File: src/rtl/tri_64x144_fifo_ctl_pkg.sv
// Shared sizing for the 64x144 register-file FIFO controller and its prefetch buffer.
// Also holds the wrap-bit pointer compares.
package tri_64x144_fifo_ctl_pkg;

    localparam int DEPTH  = 64;
    localparam int AW     = 6;
    localparam int WIDTH  = 144;
    localparam int RD_LAT = 2;
    localparam int BUF    = 4;
    localparam int OCC_W  = 7;

    localparam int PTR_W  = AW + 1;
    localparam int BUF_AW = $clog2(BUF);
    localparam int CRED_W = $clog2(BUF + 1);

    // The extra MSB on each pointer separates full (MSBs differ) from empty (identical).
    function automatic logic ptr_full(input logic [PTR_W-1:0] wp, input logic [PTR_W-1:0] rp);
        return (wp[AW] != rp[AW]) && (wp[AW-1:0] == rp[AW-1:0]);
    endfunction

    function automatic logic ptr_empty(input logic [PTR_W-1:0] wp, input logic [PTR_W-1:0] rp);
        return wp == rp;
    endfunction

endpackage

File: src/rtl/tri_fifo_ctl_pfbuf.sv
// Prefetch buffer that catches array read returns and presents the FIFO head.
// It also reports how many more reads may be launched without overflowing it.
module tri_fifo_ctl_pfbuf
    import tri_64x144_fifo_ctl_pkg::*;
(
    input  logic              nclk,
    input  logic              rst_b,
    input  logic              flush,
    input  logic              land,
    input  logic [WIDTH-1:0]  land_data,
    input  logic              take,
    input  logic [CRED_W-1:0] inflight,
    output logic              out_val,
    output logic [WIDTH-1:0]  out_data,
    output logic [CRED_W-1:0] credits
);

    logic [WIDTH-1:0]  mem [BUF];
    logic [BUF_AW-1:0] head;
    logic [BUF_AW-1:0] tail;
    logic [CRED_W-1:0] count;

    assign out_val  = (count != '0);
    assign out_data = mem[head];
    // Reads still travelling through the array pipe already own a buffer slot.
    assign credits  = CRED_W'(BUF) - count - inflight;

    always_ff @(posedge nclk or negedge rst_b) begin
        if (!rst_b) begin
            head  <= '0;
            tail  <= '0;
            count <= '0;
        end else if (flush) begin
            head  <= '0;
            tail  <= '0;
            count <= '0;
        end else begin
            if (land) tail <= tail + BUF_AW'(1);
            if (take) head <= head + BUF_AW'(1);
            case ({land, take})
                2'b10:   count <= count + CRED_W'(1);
                2'b01:   count <= count - CRED_W'(1);
                default: count <= count;
            endcase
        end
    end

    always_ff @(posedge nclk) begin
        if (land) mem[tail] <= land_data;
    end

endmodule

File: src/rtl/tri_64x144_fifo_ctl.sv
// Turns a 64x144 1r1w register file with 2-cycle read latency into a valid/ready FIFO.
// It owns both array ports, tracks reads in flight, and feeds pops from a prefetch buffer.
module tri_64x144_fifo_ctl
    import tri_64x144_fifo_ctl_pkg::*;
(
    input  logic              nclk,
    input  logic              rst_b,
    input  logic              flush,
    input  logic              push_val,
    output logic              push_rdy,
    input  logic [WIDTH-1:0]  push_data,
    output logic              pop_val,
    input  logic              pop_rdy,
    output logic [WIDTH-1:0]  pop_data,
    output logic [OCC_W-1:0]  occupancy,
    output logic              ary_wr_act,
    output logic              ary_write_enable,
    output logic [AW-1:0]     ary_addr_wr,
    output logic [WIDTH-1:0]  ary_data_in,
    output logic              ary_rd_act,
    output logic [AW-1:0]     ary_addr_rd,
    input  logic [WIDTH-1:0]  ary_data_out
);

    logic [PTR_W-1:0]  wr_ptr;
    logic [PTR_W-1:0]  rd_ptr;
    logic              run;
    logic [RD_LAT-1:0] vld_pipe;
    logic [CRED_W-1:0] inflight;
    logic [CRED_W-1:0] credits;
    logic              push_fire;
    logic              rd_fire;
    logic              pop_fire;
    logic              land;

    // Fullness comes from registered pointers only, so a read launched this cycle never
    // frees the slot being written and the two ports never touch one address together.
    assign push_rdy  = run && !ptr_full(wr_ptr, rd_ptr) && !flush;
    assign push_fire = push_val && push_rdy;
    assign rd_fire   = !ptr_empty(wr_ptr, rd_ptr) && (credits != '0) && !flush;
    assign pop_fire  = pop_val && pop_rdy;
    assign land      = vld_pipe[RD_LAT-1] && !flush;

    assign ary_wr_act       = push_fire;
    assign ary_write_enable = push_fire;
    assign ary_addr_wr      = wr_ptr[AW-1:0];
    assign ary_data_in      = push_data;
    assign ary_rd_act       = rd_fire;
    assign ary_addr_rd      = rd_ptr[AW-1:0];

    always_comb begin
        inflight = '0;
        for (int i = 0; i < RD_LAT; i++) begin
            inflight = inflight + CRED_W'(vld_pipe[i]);
        end
    end

    // Holds push_rdy low until the first clock after reset release.
    always_ff @(posedge nclk or negedge rst_b) begin
        if (!rst_b) run <= 1'b0;
        else        run <= 1'b1;
    end

    always_ff @(posedge nclk or negedge rst_b) begin
        if (!rst_b) begin
            wr_ptr <= '0;
            rd_ptr <= '0;
        end else if (flush) begin
            wr_ptr <= '0;
            rd_ptr <= '0;
        end else begin
            if (push_fire) wr_ptr <= wr_ptr + PTR_W'(1);
            if (rd_fire)   rd_ptr <= rd_ptr + PTR_W'(1);
        end
    end

    // One bit per array pipe stage; the top bit marks data present on ary_data_out now.
    always_ff @(posedge nclk or negedge rst_b) begin
        if (!rst_b)     vld_pipe <= '0;
        else if (flush) vld_pipe <= '0;
        else            vld_pipe <= {vld_pipe[RD_LAT-2:0], rd_fire};
    end

    always_ff @(posedge nclk or negedge rst_b) begin
        if (!rst_b) begin
            occupancy <= '0;
        end else if (flush) begin
            occupancy <= '0;
        end else if (push_fire && !pop_fire) begin
            occupancy <= occupancy + OCC_W'(1);
        end else if (!push_fire && pop_fire) begin
            occupancy <= occupancy - OCC_W'(1);
        end
    end

    tri_fifo_ctl_pfbuf u_pfbuf (
        .nclk      (nclk),
        .rst_b     (rst_b),
        .flush     (flush),
        .land      (land),
        .land_data (ary_data_out),
        .take      (pop_fire),
        .inflight  (inflight),
        .out_val   (pop_val),
        .out_data  (pop_data),
        .credits   (credits)
    );

endmodule

File: config.mk
export PLATFORM = ihp-sg13g2
export DESIGN_NAME = tri_64x144_fifo_ctl
export DESIGN_NICKNAME = d
export VERILOG_FILES = /design/src/rtl/tri_64x144_fifo_ctl_pkg.sv /design/src/rtl/tri_fifo_ctl_pfbuf.sv /design/src/rtl/tri_64x144_fifo_ctl.sv
export SDC_FILE = /design/constraint.sdc
export NUM_CORES = 1
export LEC_CHECK = 0
export BUFFER_PORTS_ARGS = -buffer_cell sg13g2_buf_2
export CORE_MARGIN = 20
export CORE_UTILIZATION = 55
export DETAILED_ROUTE_END_ITERATION = 10
export PLACE_DENSITY = 0.85
export SLEW_MARGIN = 10
export SYNTH_ARGS = -nofsm -noshare
export SYNTH_HDL_FRONTEND = slang
export SYNTH_SLANG_ARGS = --single-unit
File: constraint.sdc
create_clock -name nclk -period 1.7 [get_ports nclk]
set_clock_uncertainty 0.2 [all_clocks]
set_input_delay 0.34 -clock nclk [delete_from_list [all_inputs] [get_ports nclk]]
set_output_delay 0.34 -clock nclk [all_outputs]
set_load 0.005 [all_outputs]
## Yosys cells after proc, flatten, opt, wreduce, memory -nomap -nowiden

Memory sizes are Yosys's and may differ from the RTL's.
Index checks and enable logic that the tools add are counted.

- Flip-flop bits (word level): 31
- Memory bits (writable): 576
- Logic and storage cells: 64
- Memories: 1

Memory list:

| memory | words | width | rd ports | clocked after memory_dff | write ports | RTL line | text |
|---|---|---|---|---|---|---|---|
| u_pfbuf.mem | 4 | 144 | 1 | 0 | 1 | tri_fifo_ctl_pfbuf.sv:18 | `logic [WIDTH-1:0] mem [BUF];` |

- $add $sub $neg: 11
- Equal/unequal tests: 5
- Mux-type cells: 16
- Reductions and logical operators: 23

Operator list:

| kind | count |
|---|---|
| 2-to-1 mux 7 bit | 7 |
| adder 7 x 1 -> 7 bit (second input constant) | 3 |
| nonzero test 3 bit | 4 |
| logical AND 1 bit | 10 |
| 2-to-1 mux 2 bit | 5 |
| nonzero test 2 bit | 4 |
| == test 7 bit | 1 |
| subtractor 7 x 1 -> 7 bit (second input constant) | 1 |
| == test 6 bit | 1 |
| case mux 3 bit (2 select lines) | 1 |
| zero test 1 bit | 5 |
| adder 2 x 1 -> 2 bit (second input constant) | 2 |
| adder 3 x 1 -> 3 bit (second input constant) | 1 |
| 2-to-1 mux 3 bit | 1 |
| subtractor 3 x 1 -> 3 bit (second input constant) | 1 |
| subtractor 3 x 2 -> 3 bit | 1 |
| subtractor 3 bit (first input constant) | 1 |
| adder 1 x 1 -> 2 bit | 1 |
| == test 2 x 1 -> 1 bit (second input constant) | 1 |
| == test 2 bit (second input constant) | 1 |
| 2-to-1 mux 1 bit | 2 |
| != test 1 bit | 1 |

## Longest topological paths before layout

Gate-level depths: netlist of run 1.

- Word-level depth: 11
- Gate-level depth with buffers: 9
- Depth with buffers taken out: 6

## Cells and area by module

Synthesis of run 1 repeated with hierarchy kept, for this count alone.

- Cells, all modules: 1740
- Area, all modules: 50465.7 um2

Modules (own cells, without submodules):

| module | instances | cells an instance | area an instance (um2) |
|---|---|---|---|
| tri_fifo_ctl_pfbuf | 1 | 1451 | 46963.9 |
| tri_64x144_fifo_ctl | 1 | 289 | 3501.8 |

## Least setup slack after synthesis of run 1

Ideal clock, no wire load.

- Kind: register to register
- From: register wr_ptr[3]
- To: register occupancy[1]
- Library setup time: 124 ps
- Arrival: 1151 ps
- Required time: 1376 ps
- Path slack: 225 ps
- Cell stages (with the launch flop): 10
- Cells stage by stage: dfrbpq_1 buf_8 xor2_1 nor4_2 a21oi_2 buf_8 and2_2 buf_8 a21o_1 or4_1

- Longest elaborated chain between the ends: 9

Ends and longest elaborated chain:

| element | RTL line | text |
|---|---|---|
| start, declared | tri_64x144_fifo_ctl.sv:25 | `logic [PTR_W-1:0] wr_ptr;` |
| start signal, assigned | tri_64x144_fifo_ctl.sv:72 | `if (push_fire) wr_ptr <= wr_ptr + PTR_W'(1);` |
| == test 6 bit * | tri_64x144_fifo_ctl_pkg.sv:18 | `return (wp[AW] != rp[AW]) && (wp[AW-1:0] == rp[AW-1:0]);` |
| logical AND 1 bit * | tri_64x144_fifo_ctl_pkg.sv:18 |  |
| zero test 1 bit * | tri_64x144_fifo_ctl.sv:38 | `assign push_rdy = run && !ptr_full(wr_ptr, rd_ptr) && !flush;` |
| logical AND 1 bit * (2 in a row) | tri_64x144_fifo_ctl.sv:38 |  |
| logical AND 1 bit * | tri_64x144_fifo_ctl.sv:39 | `assign push_fire = push_val && push_rdy;` |
| logical AND 1 bit or zero test 1 bit (tied branches) | tri_64x144_fifo_ctl.sv:89, tri_64x144_fifo_ctl.sv:91 |  |
| 2-to-1 mux 7 bit or logical AND 1 bit (tied branches) | tri_64x144_fifo_ctl.sv:89, tri_64x144_fifo_ctl.sv:91 |  |
| 2-to-1 mux 7 bit or nonzero test 3 bit (tied branches) | - |  |
| end signal, assigned | tri_64x144_fifo_ctl.sv:90 | `occupancy <= occupancy + OCC_W'(1);` |
| end signal, assigned | tri_64x144_fifo_ctl.sv:92 | `occupancy <= occupancy - OCC_W'(1);` |
| end, declared | tri_64x144_fifo_ctl.sv:15 | `output logic [OCC_W-1:0] occupancy,` |

Mark *: on every way between the ends. The rest lies on a longest branch, timed or not.
A chain may end at the register's enable or synchronous reset.

## Final worst setup path of run 1

- From: register u_pfbuf.head[0]
- To: output pop_data[1]

- Longest elaborated chain between the ends: 1

Ends and longest elaborated chain:

| element | RTL line | text |
|---|---|---|
| start, declared | tri_fifo_ctl_pfbuf.sv:19 | `logic [BUF_AW-1:0] head;` |
| start signal, assigned | tri_fifo_ctl_pfbuf.sv:39 | `if (take) head <= head + BUF_AW'(1);` |
| memory read (4 x 144 bit) | - |  |
| end, declared | tri_64x144_fifo_ctl.sv:14 | `output logic [WIDTH-1:0] pop_data,` |

No other way between the ends.

==> results of run 1 <==
## cell usage in the layout (no fill, tap or decap), types with 3 or more instances in the layout
cell / count
nor4_1: 4
buf_4: 22
xnor2_1: 8
tiehi: 577
nand2b_1: 3
mux2_1: 578
o21ai_1: 9
buf_2: 353
nor2b_1: 6
nor2_2: 3
and2_1: 6
nand2_1: 16
inv_1: 4
mux4_1: 144
buf_1: 75
a21o_1: 3
xor2_1: 19
a221oi_1: 4
dlygate4sd3_1: 140
nand4_1: 8
or3_1: 3
buf_16: 137
a22oi_1: 3
nand3_1: 12
and4_1: 6
nor2_1: 24
buf_8: 83
nor3_2: 3
dfrbpq_2: 11
dfrbpq_1: 596
nor3_1: 7
## layout make-up
class                           count  share of cell area [%]
Tie cell                          577                   6.330
Clock inverter                      1                0.008228
Sequential cell                   607                   44.98
Inverter                            4                 0.03565
Clock buffer                       97                   6.651
Timing Repair Buffer              713                   15.30
Multi-Input combinational cell    881                   26.69
## metal layers
metal	global-route usage [%]	wire length [um]	vias to the layer above
Metal5	0	10	-
Metal4	0.8710	4295	2
Metal3	16.10	41200	574
Metal2	31.36	62990	8763
Metal1	-	-	8631
## path summary, 6_finish.rpt
check                                      end  slack (ns)
min reg2reg                        vld_pipe[1]        0.10
min                        u_pfbuf.mem[3][137]        0.04
max                                pop_data[1]       -0.08
max in group asynchronous         occupancy[4]        0.93
max reg2reg                 u_pfbuf.mem[1][34]        0.04
min in group asynchronous      u_pfbuf.head[1]        0.06
## report_power, final
| part | switching (mW) | internal [mW] |
|---|---|---|
| logic | 3.80 | 6.95 |
| clock network | 4.35 | 8.29 |
| registers | 1.12 | 23.1 |
## sequential cells by signal, summed over array words and instances (netlist names)
name and cells:
run 1, u_pfbuf.mem 576, u_pfbuf.count 3, u_pfbuf.head 2
wr_ptr 7, occupancy 7, u_pfbuf.tail 2, vld_pipe 2
rd_ptr 7
## cells by family after synthesis
kind of cell    count (synthesis)  share of synthesized area (%)
compound gates                 22                         0.4821
xor+xnor                       27                         0.7775
buf+inv                       293                          5.993
flops                         607                          58.99
mux                           722                          31.69
other cells                     1                        0.01440
simple gates                  110                          2.055
## what timing repair did
item / 4_1_cts / 5_1_grt
hold endpoints to repair: 481 / 22
setup buffers: 24 / 14
setup endpoints to repair: 147 / 158
hold buffers: 134 / 6
pin swaps: 3 / 2
gates resized for setup: 115 / 44
==> impl_metrics.py, run 1 <==
metrics = {
    "sta": {
        "hold_viol_final": 0,
        "timing.hold.ws_ns": 0.03600,
        "drv_fanout": 1,
        "final.setup.tns_ns": -2.015,
        "relSlewSlack_pct": 88.32,
        "finalCriticalPeriod_ns": 1.775,
        "slew_violations": 0,
        "max_freq_mhz": 563.4,
        "rsz0062_at_grt": "yes",
        "worstMarginPinSlew_ns": 0.2928,
        "setup_viol": 88,
        "fin_crit_sh_pct": 104.4,
        "timing.final.ws_setup_ns": -0.07502,
    },
    "worst_hold_path": {
        "worstHoldStart": "ary_data_out[137]",
        "hold-path-cell-count": 2,
        "worstHoldPathType": "input port to flip-flop",
    },
    "place": {
        "dpl_worst_slack_ns": -0.1390,
        "placed_area_sq_um": 57620,
        "hpwl_um": 71470,
        "place_inst": 2605,
        "gp_congestion": 0.5384,
        "placement.io_buffers": 316,
    },
    "grt": {
        "grt_max_degree": 17,
        "first_global_vias": 19256,
        "antenna_found_initial": 0,
        "grt_remaining_overflow": 0,
        "grt_pass1_wl_um": 156900,
        "grt_use_total_pct": 11.66,
    },
    "layout": {
        "multi_input_area_sq_um": 17660,
        "antenna-diode-count": 0,
        "area_delta_synth_final_pct": 31.24,
        "layout-drive-gt1-share_pct": 21.42,
        "layout.cells.non_filler": 2880,
        "fill_cells": 3081,
        "fin_area_sq_um": 66160,
        "register_area_sq_um": 29760,
        "utilization_pct": 73.26,
        "fin_nets": 3170,
    },
    "detailed_routing": {
        "dr.pass1.iters": 4,
        "postRouteAntennaNets": 0,
        "drc": 0,
        "wire_per_inst_um": 37.67,
        "vias_per_cell": 6.240,
        "drt-initial-drc-count": 1103,
        "num_vias": 17970,
        "drt_wl_total_um": 108500,
    },
    "cts": {
        "cts_tree": "done",
        "clock_latency_ns": 0.33,
        "numCtsBuffers": 93,
        "clock_sink_count": 607,
        "path_clk_slew_ns": 0.03,
        "root_buffer": "buf_16",
        "clockBufferDepth": 3,
        "cts_max_level": 4,
    },
    "setup_path": {
        "cp_max_fo": 7,
        "cpPeakStageDelay_ns": 0.27,
        "slowest_stage": "mux4_1",
        "critPathTopFamily": "buffers and inverters",
        "path_cells": "buf_16, buf_1, buf_8, mux4_1, buf_2",
        "crit_cells": 5,
        "cp_data_required_time_ns": 1.16,
        "worst_ep_arrival_time_ns": 1.24,
        "crit_path_end_kind": "primary output",
        "crit_path_start": "u_pfbuf.head[0]",
        "r2r_cells": 7,
        "r2r-start": "vld_pipe[1]",
        "startpoint_type": "flip-flop",
        "path_class": "flip-flop to primary output",
        "critPathBufInv": 4,
    },
    "power": {
        "p_per_area_nw_per_um2": 718.8,
        "ir_drop_v": 0.006620,
        "power_leakage_nw": 2195,
        "total_power_mw": 47.55,
    },
    "logic_synthesis": {
        "yosysTopAreaCellShare_pct": 58.99,
        "synthTopCellsByCount": "dfrbpq_1, mux2_1, buf_1",
        "seq_area_frac_synth_pct": 58.99,
        "ys_types": 37,
        "ys_ff_latch": 607,
        "synth_cells": 1782,
        "yosys_warnings": 1,
        "syn_area_sq_um": 50410,
        "netlist_top_cells_area": "dfrbpq_1, mux2_1, mux4_1",
        "syn_area_per_cell_sq_um": 28.29,
        "synth_most_common_cell": "dfrbpq_1",
        "synth_flop_cell": "dfrbpq_1",
        "synth_top_area_cell": "dfrbpq_1",
    },
    "die": {
        "core_sq_um": 90300,
        "die_area_sq_um": 117500,
        "n_tap_cell": 0,
        "ioPinCount": 605,
        "die_h_um": 342.7,
        "fp.dieW_um": 342.7,
        "fp-row-count": 79,
        "start_util_pct": 55.82,
    },
    "run_status": {
        "failed_checks": "fanout limit, setup timing",
        "status": "finished with violations",
    },
    "job": {
        "maxCapViolations": 0,
    },
}
(Power assumes the default switching activity.)
==> run 2: changes to the inputs <==
==> constraint.sdc (replaced) <==
create_clock -name nclk -period 1.7 [get_ports nclk]
set_clock_uncertainty 0.2 [all_clocks]
set_input_delay 0.17 -clock nclk [delete_from_list [all_inputs] [get_ports nclk]]
set_output_delay 0.17 -clock nclk [all_outputs]
set_load 0.005 [all_outputs]
==> run 2 against run 1 <==
Largest power group unchanged. Flip-flop and latch count unchanged. Largest cell class unchanged. Register-to-register slack improved by 0.03 ns. Design area shrank 3.4%. First-iteration DRC count down 12%. Non-clock buffer count shrank 47. The run ends with fanout limit unresolved. Worst hold slack better by 0.078 ns. Power fell by 3.0%. Combinational power fell by 12%. Sequential power barely moved.
==> impl_metrics.py, run 2 (synthesis gave the netlist of run 1 again) <==
metrics = {
    "layout": {
        "multi_input_area_sq_um": 17650,
        "antenna-diode-count": 0,
        "fin_area_sq_um": 63890,
        "fill_cells": 3298,
        "area_delta_synth_final_pct": 26.74,
        "layout.cells.non_filler": 2833,
        "layout-drive-gt1-share_pct": 19.73,
        "fin_nets": 3123,
        "final_cell_mix": "dfrbpq_1, mux2_1, tiehi, buf_2, dlygate4sd3_1",
        "largest_register_ffs": 576,
        "register_area_sq_um": 29760,
        "largest_register": "u_pfbuf.mem",
        "final_common_cell": "dfrbpq_1",
    },
    "power": {
        "switchingPower_mw": 8.828,
        "power_leakage_nw": 2251,
        "comb_power_share_pct": 20.5,
        "p_clk_share_pct": 27.3,
        "ir_drop_v": 0.01510,
        "p_sw_share_pct": 19.14,
        "p_int_mw": 37.30,
        "p_seq_share_pct": 52.3,
        "p_per_area_nw_per_um2": 722.1,
    },
    "setup_path": {
        "worst_ep_arrival_time_ns": 1.64,
        "r2r_cells": 9,
        "crit_path_end_kind": "flip-flop",
        "startpoint_type": "flip-flop",
        "cpPeakStageDelay_ns": 0.22,
        "path_class": "flip-flop to flip-flop",
        "cp_max_fo": 7,
        "worst_path_most_repeated_cell": "buf_1",
        "reg2reg_to": "occupancy[6]",
        "rrSetupSlack_ns": 0.07,
        "slowest_stage": "dfrbpq_2",
        "cp_data_required_time_ns": 1.71,
        "path_cells": "xor2_1, nor4_2, buf_2, a21oi_2, buf_1, buf_1, nor3_2, nand3b_1, nand3_1",
        "crit_path_start": "rd_ptr[1]",
        "r2r-start": "rd_ptr[1]",
    },
    "sta": {
        "finalCriticalPeriod_ns": 1.628,
        "relSlewSlack_pct": 87.31,
        "drv_fanout": 1,
        "worstMarginPinSlew_ns": 0.3182,
        "fin_crit_sh_pct": 95.74,
        "slew_violations": 0,
        "timing.final.ws_setup_ns": 0.07236,
        "rsz0062_at_grt": "yes",
        "hold_viol_final": 0,
        "setup_viol": 0,
        "max_freq_mhz": 614.4,
    },
    "detailed_routing": {
        "metal3RoutedLength_um": 40340,
        "drt-metal2-wl_um": 58360,
        "vias_per_cell": 6.106,
        "drt_wl_total_um": 101200,
        "wire_per_inst_um": 35.73,
        "postRouteAntennaNets": 0,
        "num_vias": 17299,
        "drc": 0,
        "dr.pass1.iters": 5,
        "drt-initial-drc-count": 970,
        "wl_metal4_um": 2534,
    },
    "die": {
        "ioPinCount": 605,
        "die_h_um": 342.7,
        "core_sq_um": 90300,
        "fp.dieW_um": 342.7,
        "fp-row-count": 79,
        "start_util_pct": 55.82,
        "die_area_sq_um": 117500,
        "n_tap_cell": 0,
    },
    "run_status": {
        "status": "finished with violations",
        "failed_checks": "fanout limit",
    },
    "place": {
        "gp_congestion": 0.5379,
        "placement.io_buffers": 316,
        "hpwl_um": 70850,
        "place_inst": 2582,
        "dpl_worst_slack_ns": 0.1026,
        "placed_area_sq_um": 56660,
    },
    "job": {
        "maxCapViolations": 0,
    },
    "grt": {
        "grt_remaining_overflow": 0,
        "grt_use_total_pct": 11.02,
        "antenna_found_initial": 0,
        "grt_max_degree": 17,
        "first_global_vias": 19016,
        "grt_pass1_wl_um": 150100,
    },
    "cts": {
        "numCtsBuffers": 93,
        "clock_latency_ns": 0.33,
        "root_buffer": "buf_16",
        "clock_sink_count": 607,
        "cts_tree": "done",
        "path_clk_slew_ns": 0.02,
        "clockBufferDepth": 3,
        "cts_max_level": 4,
    },
    "worst_hold_path": {
        "worstHoldStart": "vld_pipe[0]",
        "hold-path-cell-count": 1,
        "worstHoldEndpoint": "vld_pipe[1]",
        "worstHoldPathType": "flip-flop to flip-flop",
    },
}
run 2: changes by cell type in the layout (fill, tap and decap cells not counted):
cell	before	now
dlygate4sd3_1	140	148
buf_16	137	97
buf_4	22	32
nand2_2	1	0
nor2_2	3	2
nor2_1	24	25
buf_1	75	76
nand2_1	16	17
buf_2	353	361
buf_8	83	49
run 2: worst max path at each step:
stage                    end  cells after the start
4_1_cts        pop_data[117]                      5
2_1_floorplan   occupancy[1]                      9
3_5_place_dp    occupancy[6]                      7
3_3_place_gp    occupancy[6]                      7
6_report        occupancy[6]                      9
5_1_grt        pop_data[113]                      5
run 2: per-layer routing:
metal   up-vias  global-route usage (%)  part of all wire (%)
Metal4        0                  0.4554                   2.5
Metal2     8389                   29.17                    58
Metal5        -                       0                     0
Metal3      378                   15.88                    40
Metal1     8532                       -                     -
run 2: area by class of cell:
cell class                      count  area share (%)
Sequential cell                   607           46.58
Multi-Input combinational cell    881           27.63
Timing Repair Buffer              666           12.31
Clock buffer                       97           6.887
Tie cell                          577           6.555
Inverter                            4         0.03692
Clock inverter                      1        0.008520
run 2: what timing repair did:
action | 4_1_cts | 5_1_grt
hold buffers | 148 | 0
endpoints found under the hold margin | 601 | 0
pin swaps | 2 | 3
endpoints found under the setup margin | 121 | 43
resized for setup | 52 | 22
setup buffers | 2 | 3
gates cloned | 0 | 0
run 2: critical path: cells and delay by family, from the launching register on:
| family | cells | cell delay, ns |
|---|---|---|
| AND/OR/NAND/NOR | 4 | 0.49 |
| buffers and inverters | 3 | 0.43 |
| flip-flops | 1 | 0.22 |
| XOR/XNOR | 1 | 0.12 |
| AO/OA/AOI/OAI | 1 | 0.06 |
run 2: power by group through the flow:
stage,registers [mW],logic (mW),clock network [mW]
after floorplan,23.7,5.85,0
after global routing,24.3,10.0,13.1
after detailed placement,24.2,8.86,0
final,24.1,9.44,12.6
after global placement,24.0,8.74,0
after CTS,24.1,9.33,12.6
run 2: per-stage QoR:
stage          total power, mW  util, %  hold slack (ns)  setup TNS, ns
6_report                 46.13    70.75           0.1137              0
2_1_floorplan            29.59        -          0.06701              0
3_3_place_gp             32.77    62.74          0.09626              0
5_1_grt                  47.43    70.75           0.1188       -0.08371
3_5_place_dp             33.04    62.74           0.1014              0
4_1_cts                  45.98    70.57           0.1173              0
==> run 3: changes to the inputs <==
--- a/config.mk
+++ b/config.mk
@@ -10,6 +10,7 @@
 export CORE_UTILIZATION = 55
 export DETAILED_ROUTE_END_ITERATION = 10
 export PLACE_DENSITY = 0.85
+export SETUP_SLACK_MARGIN = 0.3
 export SLEW_MARGIN = 10
 export SYNTH_ARGS = -nofsm -noshare
 export SYNTH_HDL_FRONTEND = slang
==> run 3 against run 2 <==
The flow still finishes with violations (fanout limit). Setup slack worse by 0.054 ns. Largest power group unchanged. Highest routed layer is now Metal5. Clock power hardly changed. Maximum frequency is 3.2% lower.
==> impl_metrics.py, run 3 (synthesis gave the netlist of run 1 again) <==
metrics = {
    "run_status": {
        "status": "finished with violations",
        "failed_checks": "fanout limit",
    },
    "worst_hold_path": {
        "worstHoldPathType": "input port to flip-flop",
        "worstHoldStart": "flush",
        "worstHoldEndpoint": "occupancy[6]",
        "hold-path-cell-count": 5,
    },
    "detailed_routing": {
        "drt_wl_total_um": 116000,
        "drt-initial-drc-count": 1123,
        "vias_per_cell": 6.271,
        "num_vias": 18668,
        "dr.pass1.iters": 5,
        "wl_metal4_um": 4895,
        "wire_per_inst_um": 38.95,
        "postRouteAntennaNets": 0,
        "metal3RoutedLength_um": 42390,
        "drc": 0,
        "drt-metal2-wl_um": 68670,
    },
    "setup_path": {
        "path_class": "flip-flop to flip-flop",
        "critPathBufInv": 4,
        "rrSetupSlack_ns": 0.02,
        "reg2reg_to": "rd_ptr[6]",
        "worst_ep_arrival_time_ns": 1.67,
        "cp_data_required_time_ns": 1.69,
        "path_cells": "xor2_1, nor4_2, a221oi_1, buf_2, buf_2, buf_8, buf_8, nand4_1, nand3_1, o21ai_1",
        "slowest_stage": "nor4_2",
        "cpPeakStageDelay_ns": 0.26,
        "cp_max_fo": 5,
        "r2r-start": "wr_ptr[1]",
        "critPathTopFamily": "simple AND/OR/NAND/NOR gates",
        "r2r_cells": 10,
        "crit_path_end_kind": "flip-flop",
        "startpoint_type": "flip-flop",
    },
    "die": {
        "ioPinCount": 605,
        "fp-row-count": 79,
        "core_sq_um": 90300,
        "fp.dieW_um": 342.7,
        "n_tap_cell": 0,
        "die_h_um": 342.7,
        "die_area_sq_um": 117500,
        "start_util_pct": 55.82,
    },
    "cts": {
        "clock_latency_ns": 0.34,
        "path_clk_slew_ns": 0.03,
        "cts_tree": "done",
        "numCtsBuffers": 93,
        "clockBufferDepth": 3,
        "clock_sink_count": 607,
        "root_buffer": "buf_16",
        "cts_max_level": 4,
    },
    "place": {
        "dpl_worst_slack_ns": 0.06721,
        "hpwl_um": 69740,
        "gp_congestion": 0.5329,
        "placement.io_buffers": 316,
    },
    "sta": {
        "relSlewSlack_pct": 90.22,
        "rsz0062_at_grt": "yes",
        "slew_violations": 0,
        "hold_viol_final": 0,
        "fin_crit_sh_pct": 98.91,
        "final.setup.tns_ns": 0,
        "drv_fanout": 1,
        "finalCriticalPeriod_ns": 1.681,
        "worstMarginPinSlew_ns": 0.2453,
        "setup_viol": 0,
        "max_freq_mhz": 594.7,
        "timing.final.ws_setup_ns": 0.01857,
    },
    "layout": {
        "final_common_cell": "dfrbpq_1",
        "layout-drive-gt1-share_pct": 22.81,
        "largest_register_ffs": 576,
        "fin_nets": 3267,
        "largest_register": "u_pfbuf.mem",
        "antenna-diode-count": 0,
        "utilization_pct": 77.51,
        "area_delta_synth_final_pct": 38.84,
        "final_cell_mix": "dfrbpq_1, mux2_1, tiehi, buf_2, buf_16",
        "fill_cells": 2720,
    },
    "power": {
        "power_leakage_nw": 2096,
        "ir_drop_v": 0.008683,
        "total_power_mw": 48.37,
        "p_per_area_nw_per_um2": 691.2,
    },
    "grt": {
        "grt_pass1_wl_um": 153400,
        "grt_max_degree": 17,
        "first_global_vias": 19135,
        "grt_use_total_pct": 11.27,
        "antenna_found_initial": 0,
        "grt_remaining_overflow": 0,
    },
    "job": {
        "maxCapViolations": 0,
    },
}
## run 3: repair_timing
action | 4_1_cts | 5_1_grt
hold buffers | 148 | 0
setup buffers | 34 | 106
setup endpoints to repair | 608 | 588
endpoints found under the hold margin | 592 | 0
gates resized for setup | 227 | 298
pin swaps | 17 | 16
## run 3: power by group
group | internal [mW] | switching (mW) | total (mW)
Clock | 8.29 | 4.37 | 12.7
Combinational | 7.49 | 4.01 | 11.5
Sequential | 23.1 | 1.16 | 24.2
## run 3: worst min-delay path, stage by stage
cell,delay (ns)
buf_2,0.09
buf_1,0.13
nor2b_1,0.06
nand3b_1,0.05
nand3_1,0.07
## run 3: through the flow
stage	cell area, sq um	instances	hold WS, ns
global route	69990	2977	0.05187
finish	69990	2977	0.08491
global placement	56640	2591	0.1021
detailed placement	56640	2591	0.1092
floorplan	54590	2358	0.06701
CTS	65430	2871	0.02607
## run 3: routing by layer
metal | up-vias | GRT usage [%] | part of all wire, %
Metal5 | - | 0 | 0.0026
Metal4 | 2 | 0.5999 | 4.2
Metal3 | 656 | 15.82 | 37
Metal2 | 9151 | 30.22 | 59
Metal1 | 8859 | - | -
## run 3: worst max-delay path by stage
stage              start                   to  slack (ns)  depth (start not counted)
2_1_floorplan  wr_ptr[1]         occupancy[1]        0.24                          9
3_3_place_gp       flush  u_pfbuf.mem[2][118]        0.12                          8
3_5_place_dp   wr_ptr[0]         occupancy[3]        0.07                          7
4_1_cts        wr_ptr[3]     ary_write_enable        0.02                          6
5_1_grt        wr_ptr[1]            rd_ptr[6]       -0.09                         10
6_report       wr_ptr[1]            rd_ptr[6]        0.02                         10
## run 3: cell type report
cell class / instances / area, sq um / area share (%)
flip-flops and latches: 607 / 29770 / 42.53
multi-input cells: 881 / 17720 / 25.32
repair buffers: 810 / 13880 / 19.84
clock buffers: 97 / 4400 / 6.286
tie cells: 577 / 4188 / 5.983
inverters: 4 / 25.40 / 0.03629
clock inverters: 1 / 5.443 / 0.007777
